--- config.mk ---
export PLATFORM = ihp-sg13g2
export DESIGN_NAME = dmaster_st_packet_arbiter
export DESIGN_NICKNAME = d
export VERILOG_FILES = /design/src/rtl/dmaster_st_pkg.sv /design/src/rtl/dmaster_st_out_reg.sv /design/src/rtl/dmaster_st_packet_arbiter.sv
export SDC_FILE = /design/constraint.sdc
export NUM_CORES = 1
export LEC_CHECK = 0
export ABC_AREA = 0
export BUFFER_PORTS_ARGS = -buffer_cell sg13g2_buf_2
export CAP_MARGIN = 25
export CORE_UTILIZATION = 50
export DETAILED_ROUTE_END_ITERATION = 10
export PLACE_DENSITY_LB_ADDON = 0.25
export SLEW_MARGIN = 40
export SYNTH_ARGS = -nofsm -noshare
export SYNTH_HDL_FRONTEND = slang
export SYNTH_HIERARCHICAL = 1
export SYNTH_SLANG_ARGS = --single-unit
--- constraint.sdc ---
create_clock -name clk -period 3.3 [get_ports clk]
set_clock_uncertainty 0.15 [all_clocks]
set_input_delay 0.165 -clock clk [delete_from_list [all_inputs] [get_ports clk]]
set_output_delay 0.165 -clock clk [all_outputs]
set_load 0.005 [all_outputs]
--- src/rtl/dmaster_st_pkg.sv ---
// ---------------------------------------------------------------------------
// dmaster_st_pkg
// Shared types for the DDR3 EMIF debug-master Avalon-ST byte-stream blocks.
//   state_t : arbiter lock state (idle / packet locked to one source)
//   beat_t  : one stream beat as it leaves the arbiter {data, sop, eop, channel}
// ---------------------------------------------------------------------------
package dmaster_st_pkg;

   localparam int DATA_W_DEF = 8;

   typedef enum logic {
      ST_IDLE = 1'b0,
      ST_LOCK = 1'b1
   } state_t;

   typedef struct packed {
      logic [DATA_W_DEF-1:0] data;
      logic                  sop;
      logic                  eop;
      logic                  channel;
   } beat_t;

endpackage

--- src/rtl/dmaster_st_out_reg.sv ---
// ---------------------------------------------------------------------------
// dmaster_st_out_reg
// Single-entry registered valid/ready output stage. A new beat may be loaded
// whenever the stage is empty or the sink takes the current beat this cycle,
// which gives one beat per cycle while out_ready stays high.
// Ports:
//   clk, reset_n          clock, asynchronous active-low reset
//   load                  capture in_* this cycle (caller honours can_load)
//   in_data/sop/eop/chan  beat to capture
//   can_load              stage can accept a beat this cycle
//   out_ready             sink backpressure
//   out_valid/data/sop/eop/channel  registered beat
// ---------------------------------------------------------------------------
module dmaster_st_out_reg #(
   parameter int DATA_W = 8
) (
   input  logic              clk,
   input  logic              reset_n,
   input  logic              load,
   input  logic [DATA_W-1:0] in_data,
   input  logic              in_sop,
   input  logic              in_eop,
   input  logic              in_channel,
   output logic              can_load,
   input  logic              out_ready,
   output logic              out_valid,
   output logic [DATA_W-1:0] out_data,
   output logic              out_sop,
   output logic              out_eop,
   output logic              out_channel
);

   logic              vld_p1;
   logic [DATA_W-1:0] data_p1;
   logic              sop_p1;
   logic              eop_p1;
   logic              chan_p1;

   assign can_load = ~vld_p1 | out_ready;

   // Stage p1: registered output beat
   always_ff @(posedge clk or negedge reset_n) begin
      if (!reset_n) begin
         vld_p1  <= 1'b0;
         data_p1 <= '0;
         sop_p1  <= 1'b0;
         eop_p1  <= 1'b0;
         chan_p1 <= 1'b0;
      end else if (load) begin
         vld_p1  <= 1'b1;
         data_p1 <= in_data;
         sop_p1  <= in_sop;
         eop_p1  <= in_eop;
         chan_p1 <= in_channel;
      end else if (out_ready) begin
         vld_p1  <= 1'b0;
      end
   end

   assign out_valid   = vld_p1;
   assign out_data    = data_p1;
   assign out_sop     = sop_p1;
   assign out_eop     = eop_p1;
   assign out_channel = chan_p1;

endmodule

--- src/rtl/dmaster_st_packet_arbiter.sv ---
// ---------------------------------------------------------------------------
// dmaster_st_packet_arbiter
// Two-input Avalon-ST packet arbiter feeding one 8-bit sink (normally the
// dmaster timing adapter). Round-robin between sources, locked for a whole
// packet, registered output, and a watchdog that drops the lock when the
// granted source goes quiet mid-packet.
// Ports:
//   clk, reset_n                      clock, asynchronous active-low reset
//   in0_* / in1_*                     source beats (valid/data/sop/eop) + ready
//   out_valid/data/sop/eop/channel    registered beat towards the sink
//   out_ready                         sink backpressure
//   busy                              packet lock held
//   timeout_err                       one-cycle pulse after a forced release
//   sop_err                           one-cycle pulse, aligned with the first
//                                     beat of a lock on out_*, when it lacked sop
// ---------------------------------------------------------------------------
module dmaster_st_packet_arbiter
   import dmaster_st_pkg::*;
#(
   parameter int DATA_W       = DATA_W_DEF,
   parameter int IDLE_TIMEOUT = 255,
   parameter int CNT_W        = (IDLE_TIMEOUT < 1) ? 1 : $clog2(IDLE_TIMEOUT + 1)
) (
   input  logic              clk,
   input  logic              reset_n,
   input  logic              in0_valid,
   input  logic [DATA_W-1:0] in0_data,
   input  logic              in0_sop,
   input  logic              in0_eop,
   output logic              in0_ready,
   input  logic              in1_valid,
   input  logic [DATA_W-1:0] in1_data,
   input  logic              in1_sop,
   input  logic              in1_eop,
   output logic              in1_ready,
   output logic              out_valid,
   output logic [DATA_W-1:0] out_data,
   output logic              out_sop,
   output logic              out_eop,
   output logic              out_channel,
   input  logic              out_ready,
   output logic              busy,
   output logic              timeout_err,
   output logic              sop_err
);

   localparam logic             WD_EN   = (IDLE_TIMEOUT > 0);
   localparam logic [CNT_W-1:0] WD_MAX  = CNT_W'(IDLE_TIMEOUT);
   // The release fires in the idle cycle whose increment would reach the limit
   localparam logic [CNT_W-1:0] WD_LAST = WD_EN ? CNT_W'(IDLE_TIMEOUT - 1) : '0;

   state_t            state, state_nxt;
   logic              grant, grant_nxt;
   logic              last_grant, last_grant_nxt;
   logic              first_beat, first_beat_nxt;
   logic [CNT_W-1:0]  wd_cnt, wd_cnt_nxt;
   logic              timeout_nxt, sop_err_nxt;

   logic              can_load;
   logic              accept;
   logic              g_valid, g_sop, g_eop;
   logic [DATA_W-1:0] g_data;

   // Granted-source view
   assign g_valid = grant ? in1_valid : in0_valid;
   assign g_data  = grant ? in1_data  : in0_data;
   assign g_sop   = grant ? in1_sop   : in0_sop;
   assign g_eop   = grant ? in1_eop   : in0_eop;

   assign busy      = (state == ST_LOCK);
   assign in0_ready = busy & ~grant & can_load;
   assign in1_ready = busy &  grant & can_load;
   assign accept    = busy & g_valid & can_load;

   always_comb begin
      state_nxt      = state;
      grant_nxt      = grant;
      last_grant_nxt = last_grant;
      first_beat_nxt = first_beat;
      wd_cnt_nxt     = wd_cnt;
      timeout_nxt    = 1'b0;
      sop_err_nxt    = 1'b0;
      case (state)
         ST_IDLE: begin
            wd_cnt_nxt = '0;
            if (in0_valid | in1_valid) begin
               // Tie goes to the source that did not hold the last lock
               grant_nxt      = (in0_valid & in1_valid) ? ~last_grant : in1_valid;
               first_beat_nxt = 1'b1;
               state_nxt      = ST_LOCK;
            end
         end
         ST_LOCK: begin
            if (accept) begin
               wd_cnt_nxt     = '0;
               first_beat_nxt = 1'b0;
               sop_err_nxt    = first_beat & ~g_sop;
               if (g_eop) begin
                  state_nxt      = ST_IDLE;
                  last_grant_nxt = grant;
               end
            end else if (!g_valid) begin
               // Only source silence counts; sink backpressure never does
               if (WD_EN && (wd_cnt == WD_LAST)) begin
                  timeout_nxt    = 1'b1;
                  state_nxt      = ST_IDLE;
                  last_grant_nxt = grant;
                  wd_cnt_nxt     = '0;
               end else if (wd_cnt != WD_MAX) begin
                  wd_cnt_nxt = wd_cnt + 1'b1;
               end
            end
         end
         default: state_nxt = ST_IDLE;
      endcase
   end

   always_ff @(posedge clk or negedge reset_n) begin
      if (!reset_n) begin
         state       <= ST_IDLE;
         grant       <= 1'b0;
         last_grant  <= 1'b1;
         first_beat  <= 1'b0;
         wd_cnt      <= '0;
         timeout_err <= 1'b0;
         sop_err     <= 1'b0;
      end else begin
         state       <= state_nxt;
         grant       <= grant_nxt;
         last_grant  <= last_grant_nxt;
         first_beat  <= first_beat_nxt;
         wd_cnt      <= wd_cnt_nxt;
         timeout_err <= timeout_nxt;
         sop_err     <= sop_err_nxt;
      end
   end

   dmaster_st_out_reg #(
      .DATA_W (DATA_W)
   ) u_out_reg (
      .clk         (clk),
      .reset_n     (reset_n),
      .load        (accept),
      .in_data     (g_data),
      .in_sop      (g_sop),
      .in_eop      (g_eop),
      .in_channel  (grant),
      .can_load    (can_load),
      .out_ready   (out_ready),
      .out_valid   (out_valid),
      .out_data    (out_data),
      .out_sop     (out_sop),
      .out_eop     (out_eop),
      .out_channel (out_channel)
   );

endmodule
## Word-level counts from Yosys, hierarchy flattened

Cells that the tools add are included.

| storage, ports and cells | value |
|---|---|
| output and inout bits | 17 |
| flip-flop bits (word level) | 26 |
| input bits | 25 |

| operators by class | value |
|---|---|
| add/sub/neg operators | 1 |
| mux-type cells | 31 |
| bitwise gates (word level) | 15 |
| reductions and logical operators | 6 |
| equal/unequal tests | 8 |

Operator list:

| cell | count |
|---|---|
| $mux 8 | 5 |
| $mux 1 | 23 |
| $pmux 8 s2 | 1 |
| $add 8x1->8 const B | 1 |
| $and 1x1->1 | 8 |
| $eq 8x8->1 const B | 1 |
| $ne 8x8->1 const B | 1 |
| $reduce_and 2->1 | 3 |
| $not 1->1 | 5 |
| $ne 2x1->1 const B | 2 |
| $ne 2x2->1 const B | 2 |
| $ne 4x1->1 const B | 1 |
| $pmux 1 s2 | 2 |
| $reduce_and 4->1 | 1 |
| $reduce_bool 2->1 | 2 |
| $ne 3x3->1 const B | 1 |
| $or 1x1->1 | 2 |

## Logic depth before layout (Yosys ltp)

Gate-level depths: netlist of the first run.

| logic depth | value |
|---|---|
| depth after elaboration | 6 |
| mapped depth | 6 |
| mapped depth without buffers | 5 |

## Hierarchy

The synthesis of the first run kept the hierarchy.

Modules (own cells, without submodules):

| module | cells each | instances | seq. area each (µm²) | area an instance (µm²) |
|---|---|---|---|---|
| dmaster_st_packet_arbiter | 112 | 1 | 685.8 | 1712.6 |
| dmaster_st_out_reg | 26 | 1 | 587.9 | 854.6 |

## Worst setup path before layout of the first run

OpenSTA, ideal clock, no wires.

| timing path | value |
|---|---|
| path kind | register to register |
| from | register grant |
| to | register u_out_reg.chan_p1, in the netlist u_out_reg/out_channel |
| arrival | 947 ps |
| setup time | 122 ps |
| stages on the path, launching flop included | 7 |
| buffers on the path | 2 |
| path slack | 2081 ps |
| cell sequence | dfrbpq_1 -> mux2_1 -> buf_4 -> nand2_1 -> inv_1 -> buf_16 -> mux2_1 |

| on the way | value |
|---|---|
| cells in the longest elaborated chain, start to end | 3 |

Ends and longest elaborated chain:

| item | RTL line | text |
|---|---|---|
| start, declared | dmaster_st_packet_arbiter.sv:53 | `logic grant, grant_nxt;` |
| start signal, assigned | dmaster_st_packet_arbiter.sv:129 | `grant <= grant_nxt;` |
| $mux 1 | dmaster_st_packet_arbiter.sv:65 | `assign g_valid = grant ? in1_valid : in0_valid;` |
| $and 1x1->1 (2 in series) | dmaster_st_packet_arbiter.sv:73 | `assign accept = busy & g_valid & can_load;` |
| via accept | dmaster_st_packet_arbiter.sv:60 | `logic accept;` |
| end signal, assigned | dmaster_st_out_reg.sv:54 | `chan_p1 <= in_channel;` |
| end, declared | dmaster_st_out_reg.sv:37 | `logic chan_p1;` |

The timed path passes the listed nets, and every way through them passes these cells.
A chain may end at the register's enable or synchronous reset.

## Worst setup path after layout of the first run

| timing path | value |
|---|---|
| from | register wd_cnt[1] |
| to | register last_grant |

| on the way | value |
|---|---|
| cells in the longest elaborated chain, start to end | 3 |

Ends and longest elaborated chain:

| item | RTL line | text |
|---|---|---|
| start, declared | dmaster_st_packet_arbiter.sv:56 | `logic [CNT_W-1:0] wd_cnt, wd_cnt_nxt;` |
| start signal, assigned | dmaster_st_packet_arbiter.sv:132 | `wd_cnt <= wd_cnt_nxt;` |
| $eq 8x8->1 | dmaster_st_packet_arbiter.sv:104 | `if (WD_EN && (wd_cnt == WD_LAST)) begin` |
| $reduce_bool 2->1 (no line) | -- |  |
| $reduce_and 4->1 (no line) | -- |  |
| end signal, assigned | dmaster_st_packet_arbiter.sv:130 | `last_grant <= last_grant_nxt;` |
| end, declared | dmaster_st_packet_arbiter.sv:54 | `logic last_grant, last_grant_nxt;` |

Every way passes these cells.

==> metrics.cfg, run 1 <==
[run_status]
outcome = finished clean

[worst_setup_path]
cp_max_fo = 8
critPathSlowestCell = nand3_1
endpoint_kind = register
crit_family = simple AND/OR/NAND/NOR gates
r2r_end = last_grant$_DFFE_PN1P_
rr_startpoint = wd_cnt[1]$_DFFE_PN0P_
worst-setup-path-type = reg2reg
rrSetupSlack_ps = 1760
worstPathArrival_ps = 1470
critPathBufInv = 1
path_cells = buf_1, and4_1, nand3_1, o21ai_1, mux2_1
slowest_delay_ps = 300
reg2regPathDepth = 5
cp.required_ps = 3230
cp-start-kind = register

[timing]
fin_tns_setup_ps = 0
maxSlewHeadroom_pct = 86.87
tightest_slew_ps = 329.3
slew_viol_final = 0
hold_viol_final = 0
holdWs_ps = 28.44
period_minus_slack_ps = 1542
rsz0062_at_grt = no
finalSetupViolations = 0
fin_crit_sh_pct = 46.72
drv_fanout = 0
max_freq_ghz = 0.6486

[grt]
grt_pass1_wl_um = 8330
use_metal2_pct = 18.98
grt_start_max_net_pins = 9
grt.busiest_layer = Metal2
overflow = 0
grt_pass1_vias = 1252
metal4_usage_pct = 0
use_metal3_pct = 9.652
track_usage_pct = 6.866
antenna_found_initial = 0

[power]
p_per_area_nw_per_um2 = 381.6
pwr-share-comb_pct = 31.9
switching_share_pct = 25.00
seqPwrFrac_pct = 57.1
intPower_uw = 848.8
irDropWorstVdd_mv = 4.447
leakagePower_uw = 0.1322
p_sw_uw = 283.0
clock_power_share_pct = 11.0

[logic_synthesis]
synthCells = 138
netlist_top_cells_area = dfrbpq_1 50%, mux2_1 15%, nand3_1 4.2%, o21ai_1 3.2%, nand2_1 2.5%
syn_area_per_cell_um2 = 18.60
yosys_most_used_dff = dfrbpq_1
synth_cell_types = 30
synth-seq-area-share_pct = 49.61
synth_warnings = 4
ys_seq_elements = 26
yosys.area.top_type = dfrbpq_1
syn-cell-area_um2 = 2567
synth_nets = 163
synth_top_area_share_pct = 49.61

[detailed_routing]
ant_nets = 0
dr.pass1.iters = 4
drt-initial-drc-count = 108
viasPerCell = 6.428
finalWirelength_um = 5052
dr_total_vias = 1202
drcViolationCount = 0
wl_per_cell_um = 27.02

[cts]
clockBufferDepth = 2
postCtsSetupRepairBufs = 0
cts_resized = 0
clock-sinks = 26
cts_buffers = 5
cts-root-buf = buf_4
cts_tree = built
htree_levels = 2
clock_latency_ps = 190
path_clk_slew_ps = 50
cts_hold_buf = 0

[floorplanning]
die_h_um = 106.7
tapCellCount = 0
core_area_um2 = 4834
dieArea_um2 = 11380
initial_core_util_pct = 53.12
row_count = 18
pin_count = 42
die_x_um = 106.7

[final_layout]
layout-drive-gt1-share_pct = 27.81
nets = 212
fillers = 253
syn2layout_area_growth_pct = 15.55
multi_input_area_um2 = 1132
seqCellArea_um2 = 1274
diodes = 0
utilization_pct = 61.37

[job]
drv_cap = 0

[min_path]
min_path_type = in2async

[placement]
gp_congestion = 0.4935
hpwl_um = 4087
port_buffers = 41

stage by stage:
| stage | cells | area [um2] | total power (uW) | worst slack, ps |
|---|---|---|---|---|
| 4_1_cts | 187 | 2967 | 1142 | 1779 |
| 2_1_floorplan | 138 | 2567 | 902.6 | 2081 |
| 3_3_place_gp | 180 | 2883 | 1002 | 1840 |
| 6_report | 187 | 2967 | 1132 | 1758 |
| 5_1_grt | 187 | 2967 | 1198 | 1644 |
| 3_5_place_dp | 180 | 2883 | 1016 | 1788 |
area by class of cell:
cell class                      instances  area share, %
Sequential cell                        26          42.94
Multi-Input combinational cell         96          38.17
Timing Repair Buffer                   48          14.25
Clock buffer                            5          2.446
Inverter                               10          1.835
Clock inverter                          2         0.3670
power by group through the flow:
stage          combinational [uW]  sequential (uW)  clock [uW]
2_1_floorplan                 263              640           0
3_3_place_gp                  354              649           0
3_5_place_dp                  362              654           0
4_1_cts                       367              647         128
5_1_grt                       402              659         137
6_report                      362              646         125
cell families (layout without fill, tap and decap cells):
| family | Yosys count | after routing | share of synthesized area, % |
|---|---|---|---|
| buf+inv | 16 | 65 | 6.290 |
| flops | 26 | 26 | 49.61 |
| compound gates | 20 | 20 | 8.050 |
| mux | 23 | 23 | 16.40 |
| simple gates | 53 | 53 | 19.65 |
layer usage:
layer | vias up | part of all wire (%) | wire length (um)
Metal5 | - | 0.34 | 17
Metal4 | 4 | 4.7 | 238
Metal3 | 50 | 41 | 2088
Metal2 | 531 | 54 | 2708
Metal1 | 617 | - | -
synth_stat cells, drive strengths merged, types with 3 or more instances:
| library cell | number |
|---|---|
| a21oi | 4 |
| a22oi | 5 |
| and3 | 3 |
| buf | 6 |
| dfrbpq | 26 |
| inv | 10 |
| mux2 | 23 |
| nand2 | 9 |
| nand3 | 12 |
| nand4 | 4 |
| nor2 | 8 |
| nor3 | 4 |
| o21ai | 9 |
| or2 | 3 |
cells in the final DEF (no fill, tap or decap), types with 3 or more instances in the layout:
cell and count:
buf_2 41, dfrbpq_1 26, mux2_1 21, inv_1 12, nand3_1 12, nand2_1 9, o21ai_1 9, nor2_1 8
buf_1 7, a22oi_1 5, buf_4 5, nor3_1 4, nand4_1 4, and3_1 3, a21oi_1 3
worst max-delay path by stage:
stage | depth (start not counted) | start | to | slack, ps
after floorplan | 6 | grant$_DFFE_PN0P_ | u_out_reg/out_channel$_DFFE_PN0P_ | 2080
after global placement | 5 | grant$_DFFE_PN0P_ | u_out_reg/out_data[5]$_DFFE_PN0P_ | 1840
after detailed placement | 5 | grant$_DFFE_PN0P_ | u_out_reg/out_data[5]$_DFFE_PN0P_ | 1790
after CTS | 5 | grant$_DFFE_PN0P_ | u_out_reg/out_data[5]$_DFFE_PN0P_ | 1780
after global routing | 5 | grant$_DFFE_PN0P_ | u_out_reg/out_data[5]$_DFFE_PN0P_ | 1640
final | 5 | wd_cnt[1]$_DFFE_PN0P_ | last_grant$_DFFE_PN1P_ | 1760
Power figures use the tool's default switching activity.
==> run 2, diff against run 1 <==
==> constraint.sdc (replaced) <==
create_clock -name clk -period 1.6 [get_ports clk]
set_clock_uncertainty 0.15 [all_clocks]
set_input_delay 0.08 -clock clk [delete_from_list [all_inputs] [get_ports clk]]
set_output_delay 0.08 -clock clk [all_outputs]
set_load 0.005 [all_outputs]
==> metrics.cfg, run 2 (synthesis results as in run 1) <==
[grt]
grt_pass1_vias = 1291  ; +3.1%
grt_start_max_net_pins = 9  ; unchanged
track_usage_pct = 6.969  ; +0.10 points
overflow = 0  ; unchanged
antenna_found_initial = 0  ; unchanged
grt_pass1_wl_um = 8344  ; +0.17%

[floorplanning]
tapCellCount = 0  ; unchanged
dieArea_um2 = 11380  ; unchanged
row_count = 18  ; unchanged
core_area_um2 = 4834  ; unchanged
initial_core_util_pct = 53.12  ; unchanged
die_h_um = 106.7  ; unchanged
die_x_um = 106.7  ; unchanged
pin_count = 42  ; unchanged

[worst_setup_path]
critPathLaunch = grant$_DFFE_PN0P_
worst-setup-path-type = reg2reg
rr_startpoint = grant$_DFFE_PN0P_
cp-start-kind = register
cp.required_ps = 1530  ; -1700 ps
worstPathArrival_ps = 1370  ; -100 ps
cp_max_fo = 8  ; unchanged
slowest_delay_ps = 280  ; -20 ps
crit_family = multiplexers
critPathBufInv = 2  ; +1
path_cells = mux2_1, nand2_1, inv_1, buf_2, mux2_2
endpoint_kind = register
critPathSlowestCell = dfrbpq_1

[timing]
fin_tns_setup_ps = 0  ; unchanged
rsz0062_at_grt = no
max_freq_ghz = 0.6960  ; +7.3%
hold_viol_final = 0  ; unchanged
maxSlewHeadroom_pct = 87.99  ; +1.1 points
fin_crit_sh_pct = 89.80  ; +43 points
finalSetupViolations = 0  ; unchanged
holdWs_ps = 14.57  ; -13.88 ps
drv_fanout = 0  ; unchanged
tightest_slew_ps = 301.1  ; -28.20 ps
period_minus_slack_ps = 1437  ; -104.9 ps
slew_viol_final = 0  ; unchanged

[cts]
cts_tree = built
cts_resized = 0  ; unchanged
cts_hold_buf = 6  ; +6
cts_buffers = 5  ; unchanged
clock-sinks = 26  ; unchanged
path_clk_slew_ps = 50  ; about the same
clock_latency_ps = 190  ; about the same
htree_levels = 2  ; unchanged
cts-root-buf = buf_4
postCtsSetupRepairBufs = 0  ; unchanged
clockBufferDepth = 2  ; unchanged

[job]
drv_cap = 0  ; unchanged

[final_layout]
fillers = 263  ; +4.0%
syn2layout_area_growth_pct = 20.00
layout-drive-gt1-share_pct = 27.18  ; -0.63 points
mostFrequentLayoutCell = buf_2
layout_common_cells = 42 x buf_2, 26 x dfrbpq_1, 21 x mux2_1, 12 x inv_1, 12 x nand3_1
diodes = 0  ; unchanged
nets = 220  ; +3.8%

[power]
leakagePower_uw = 0.1258  ; -4.8%
irDropWorstVdd_mv = 8.413  ; +89%
p_per_area_nw_per_um2 = 776.2  ; +100%

[detailed_routing]
wl_metal2_um = 2858  ; +5.5%
drt-initial-drc-count = 89  ; -18%
wl_per_cell_um = 27.28  ; +0.97%
finalWirelength_um = 5319  ; +5.3%
top_layer = Metal4
drcViolationCount = 0  ; unchanged
route.metal4.wl_um = 149  ; -37%
dr.pass1.iters = 4  ; unchanged
ant_nets = 0  ; unchanged
viasPerCell = 6.308  ; -1.9%
routed-wl-metal3_um = 2312  ; +11%
dr_total_vias = 1230  ; +2.3%

[placement]
gp_congestion = 0.4979  ; +0.89%
hpwl_um = 4101  ; +0.34%
port_buffers = 41  ; unchanged

[min_path]
min_path_type = in2reg
hp-start = in1_data[7]

[run_status]
outcome = finished clean

## run 2: final cells by class
| cell class | instances | area, um2 | area share [%] |
|---|---|---|---|
| repair buffers | 56 | 537.1 | 17.43 |
| multi-input cells | 96 | 1132 | 36.75 |
| flip-flops and latches | 26 | 1274 | 41.34 |
| clock inverters | 2 | 10.89 | 0.3534 |
| clock buffers | 5 | 72.58 | 2.356 |
| inverters | 10 | 54.43 | 1.767 |
## run 2: worst paths after layout
kind / end / slack, ps / cells past startpoint
setup reg to reg: u_out_reg/out_data[5]$_DFFE_PN0P_ / 160 / 5
hold / removal: u_out_reg/out_data[7]$_DFFE_PN0P_ / 10 / 3
setup / recovery: u_out_reg/out_data[5]$_DFFE_PN0P_ / 160 / 5
hold reg to reg: sop_err$_DFF_PN0_ / 150 / 2
max in group asynchronous: u_out_reg/out_data[7]$_DFFE_PN0P_ / 660 / 3
min in group asynchronous: wd_cnt[4]$_DFFE_PN0P_ / 330 / 2
## run 2: metrics by stage
stage	area [um2]	utilization, %	total power [uW]	setup slack, ps	std cells
floorplan	2567	-	1862	380.9	138
global placement	2899	59.99	2073	252.4	182
detailed placement	2899	59.99	2104	167.6	182
CTS	3081	63.74	2400	161.0	195
global route	3081	63.74	2525	41.01	195
finish	3081	63.74	2391	163.2	195
## run 2: worst min-delay path: stages
cell,delay [ps]
buf_2,50
mux2_1,80
mux2_1,80
## run 2: routing by layer
layer | vias to the layer above | track usage [%]
Metal2 | 563 | 18.41
Metal4 | 0 | 0
Metal3 | 36 | 10.44
Metal5 | - | 0
Metal1 | 631 | -
## run 2: power breakdown
part           internal, uW  total [uW]  switching [uW]
combinational           444         787             343
clock                   120         267             147
sequential             1220        1340             120
total                  1780        2390             610
==> run 3, diff against run 2 <==
--- a/config.mk
+++ b/config.mk
@@ -8,7 +8,9 @@
 export ABC_AREA = 0
 export BUFFER_PORTS_ARGS = -buffer_cell sg13g2_buf_2
 export CAP_MARGIN = 25
-export CORE_UTILIZATION = 50
+export CELL_PAD_IN_SITES_DETAIL_PLACEMENT = 1
+export CELL_PAD_IN_SITES_GLOBAL_PLACEMENT = 2
+export CORE_UTILIZATION = 35
 export DETAILED_ROUTE_END_ITERATION = 10
 export PLACE_DENSITY_LB_ADDON = 0.25
 export SLEW_MARGIN = 40
==> metrics.cfg, run 3 (synthesis results as in run 1) <==
[final_layout]
syn2layout_area_growth_pct = 21.77
diodes = 0  ; unchanged
mostFrequentLayoutCell = buf_2
fillers = 492  ; +87%
seqCellArea_um2 = 1274  ; unchanged
layout-drive-gt1-share_pct = 26.77  ; -0.41 points
nets = 223  ; +1.4%
layout_common_cells = 41 x buf_2, 26 x dfrbpq_1, 21 x mux2_1, 12 x inv_1, 12 x nand3_1
multi_input_area_um2 = 1132  ; unchanged

[placement]
gp_congestion = 0.5313  ; +6.7%
pre_cts_slack_ps = 218.7  ; +51.11 ps
hpwl_um = 4308  ; +5.0%
port_buffers = 41  ; unchanged

[grt]
grt_start_max_net_pins = 9  ; unchanged
overflow = 0  ; unchanged
antenna_found_initial = 0  ; unchanged
grt_pass1_wl_um = 8820  ; +5.7%
track_usage_pct = 5.416  ; -1.6 points
grt_pass1_vias = 1335  ; +3.4%

[timing]
fin_tns_setup_ps = 0  ; unchanged
rsz0062_at_grt = no
hold_viol_final = 0  ; unchanged
fin_ws_ps = 171.7  ; +8.494 ps
drv_fanout = 0  ; unchanged
max_freq_ghz = 0.7001  ; +0.59%
maxSlewHeadroom_pct = 86.33  ; -1.7 points
slew_viol_final = 0  ; unchanged
finalSetupViolations = 0  ; unchanged
tightest_slew_ps = 342.7  ; +41.61 ps
fin_crit_sh_pct = 89.27  ; -0.53 points
period_minus_slack_ps = 1428  ; -8.494 ps

[floorplanning]
dieArea_um2 = 14560  ; +28%
pin_count = 42  ; unchanged
die_h_um = 120.6  ; +13%
die_x_um = 120.6  ; +13%
tapCellCount = 0  ; unchanged
initial_core_util_pct = 36.34  ; -17 points
row_count = 22  ; +4
core_area_um2 = 7065  ; +46%

[run_status]
outcome = finished clean

[worst_setup_path]
endpoint_kind = register
crit_family = simple AND/OR/NAND/NOR gates
cp-start-kind = primary input
cp.required_ps = 1520  ; about the same
worstPathArrival_ps = 1340  ; -30 ps
cp_max_fo = 8  ; unchanged
worst-setup-path-type = in2reg
slowest_delay_ps = 360  ; +80 ps
critPathSlowestCell = dlygate4sd3_1
critPathBufInv = 2  ; unchanged
path_cells = dlygate4sd3_1, buf_2, mux2_1, nor4_2, nor2_1, a22oi_1

[cts]
clock-sinks = 26  ; unchanged
cts_tree = built
path_clk_slew_ps = 50  ; about the same
clockBufferDepth = 2  ; unchanged
clock_latency_ps = 200  ; about the same
htree_levels = 2  ; unchanged
cts-root-buf = buf_4
cts_resized = 0  ; unchanged
cts_buffers = 5  ; unchanged
cts_hold_buf = 6  ; unchanged
postCtsSetupRepairBufs = 0  ; unchanged

[power]
leakagePower_uw = 0.2448  ; +95%
p_per_area_nw_per_um2 = 770.5  ; -0.73%
irDropWorstVdd_mv = 4.153  ; -51%

[detailed_routing]
dr_total_vias = 1230  ; unchanged
ant_nets = 0  ; unchanged
dr.pass1.iters = 4  ; unchanged
finalWirelength_um = 5435  ; +2.2%
viasPerCell = 6.212  ; -1.5%
drcViolationCount = 0  ; unchanged
drt-initial-drc-count = 54  ; -39%
wl_per_cell_um = 27.45  ; +0.63%

[job]
drv_cap = 0  ; unchanged

[min_path]
min_path_type = in2reg

-- run 3: worst register-to-register path: stages (launching register included) --
cell	delay [ps]
dfrbpq_1	240
nand3_1	250
nor4_2	370
nor2_1	150
a22oi_1	120
-- run 3: cell type report --
class,count,share of cell area (%)
Clock buffer,5,2.322
Clock inverter,2,0.3482
Inverter,10,1.741
Multi-Input combinational cell,96,36.22
Sequential cell,26,40.74
Timing Repair Buffer,59,18.63
-- run 3: final timing paths --
| path | from | end | slack (ps) | cells past startpoint |
|---|---|---|---|---|
| setup / recovery | in1_valid | wd_cnt[0]$_DFFE_PN0P_ | 170 | 6 |
| hold / removal | out_ready | u_out_reg/out_valid$_DFFE_PN0P_ | 2 | 3 |
| setup reg to reg | wd_cnt[3]$_DFFE_PN0P_ | wd_cnt[0]$_DFFE_PN0P_ | 200 | 4 |
| hold reg to reg | first_beat$_DFFE_PN0P_ | sop_err$_DFF_PN0_ | 140 | 2 |
| max in group asynchronous | reset_n | wd_cnt[4]$_DFFE_PN0P_ | 590 | 4 |
| min in group asynchronous | reset_n | grant$_DFFE_PN0P_ | 290 | 2 |
-- run 3: stage by stage --
| step | hold slack [ps] | power [uW] | util (%) | cell area [um2] | instances |
|---|---|---|---|---|---|
| after floorplan | 27.01 | 1862 | - | 2567 | 138 |
| after global placement | 124.6 | 2123 | 41.45 | 2928 | 184 |
| after detailed placement | 122.7 | 2138 | 41.45 | 2928 | 184 |
| after CTS | 1.191 | 2432 | 44.02 | 3110 | 197 |
| after global routing | 2.660 | 2558 | 44.25 | 3126 | 198 |
| final | 2.258 | 2409 | 44.25 | 3126 | 198 |
-- run 3: power by group --
part           internal, uW  total (uW)  switching, uW
clock network           120         264            144
logic                   468         825            358
registers              1220        1320            102
total                  1800        2410            604
-- run 3: metal layers --
layer | share of wire [%] | vias up | routed length [um] | GRT usage, %
Metal5 | 0 | - | 0 | 0
Metal4 | 0.79 | 0 | 43 | 0
Metal2 | 57 | 580 | 3098 | 14.22
Metal3 | 42 | 14 | 2292 | 8.166
Metal1 | - | 636 | - | -
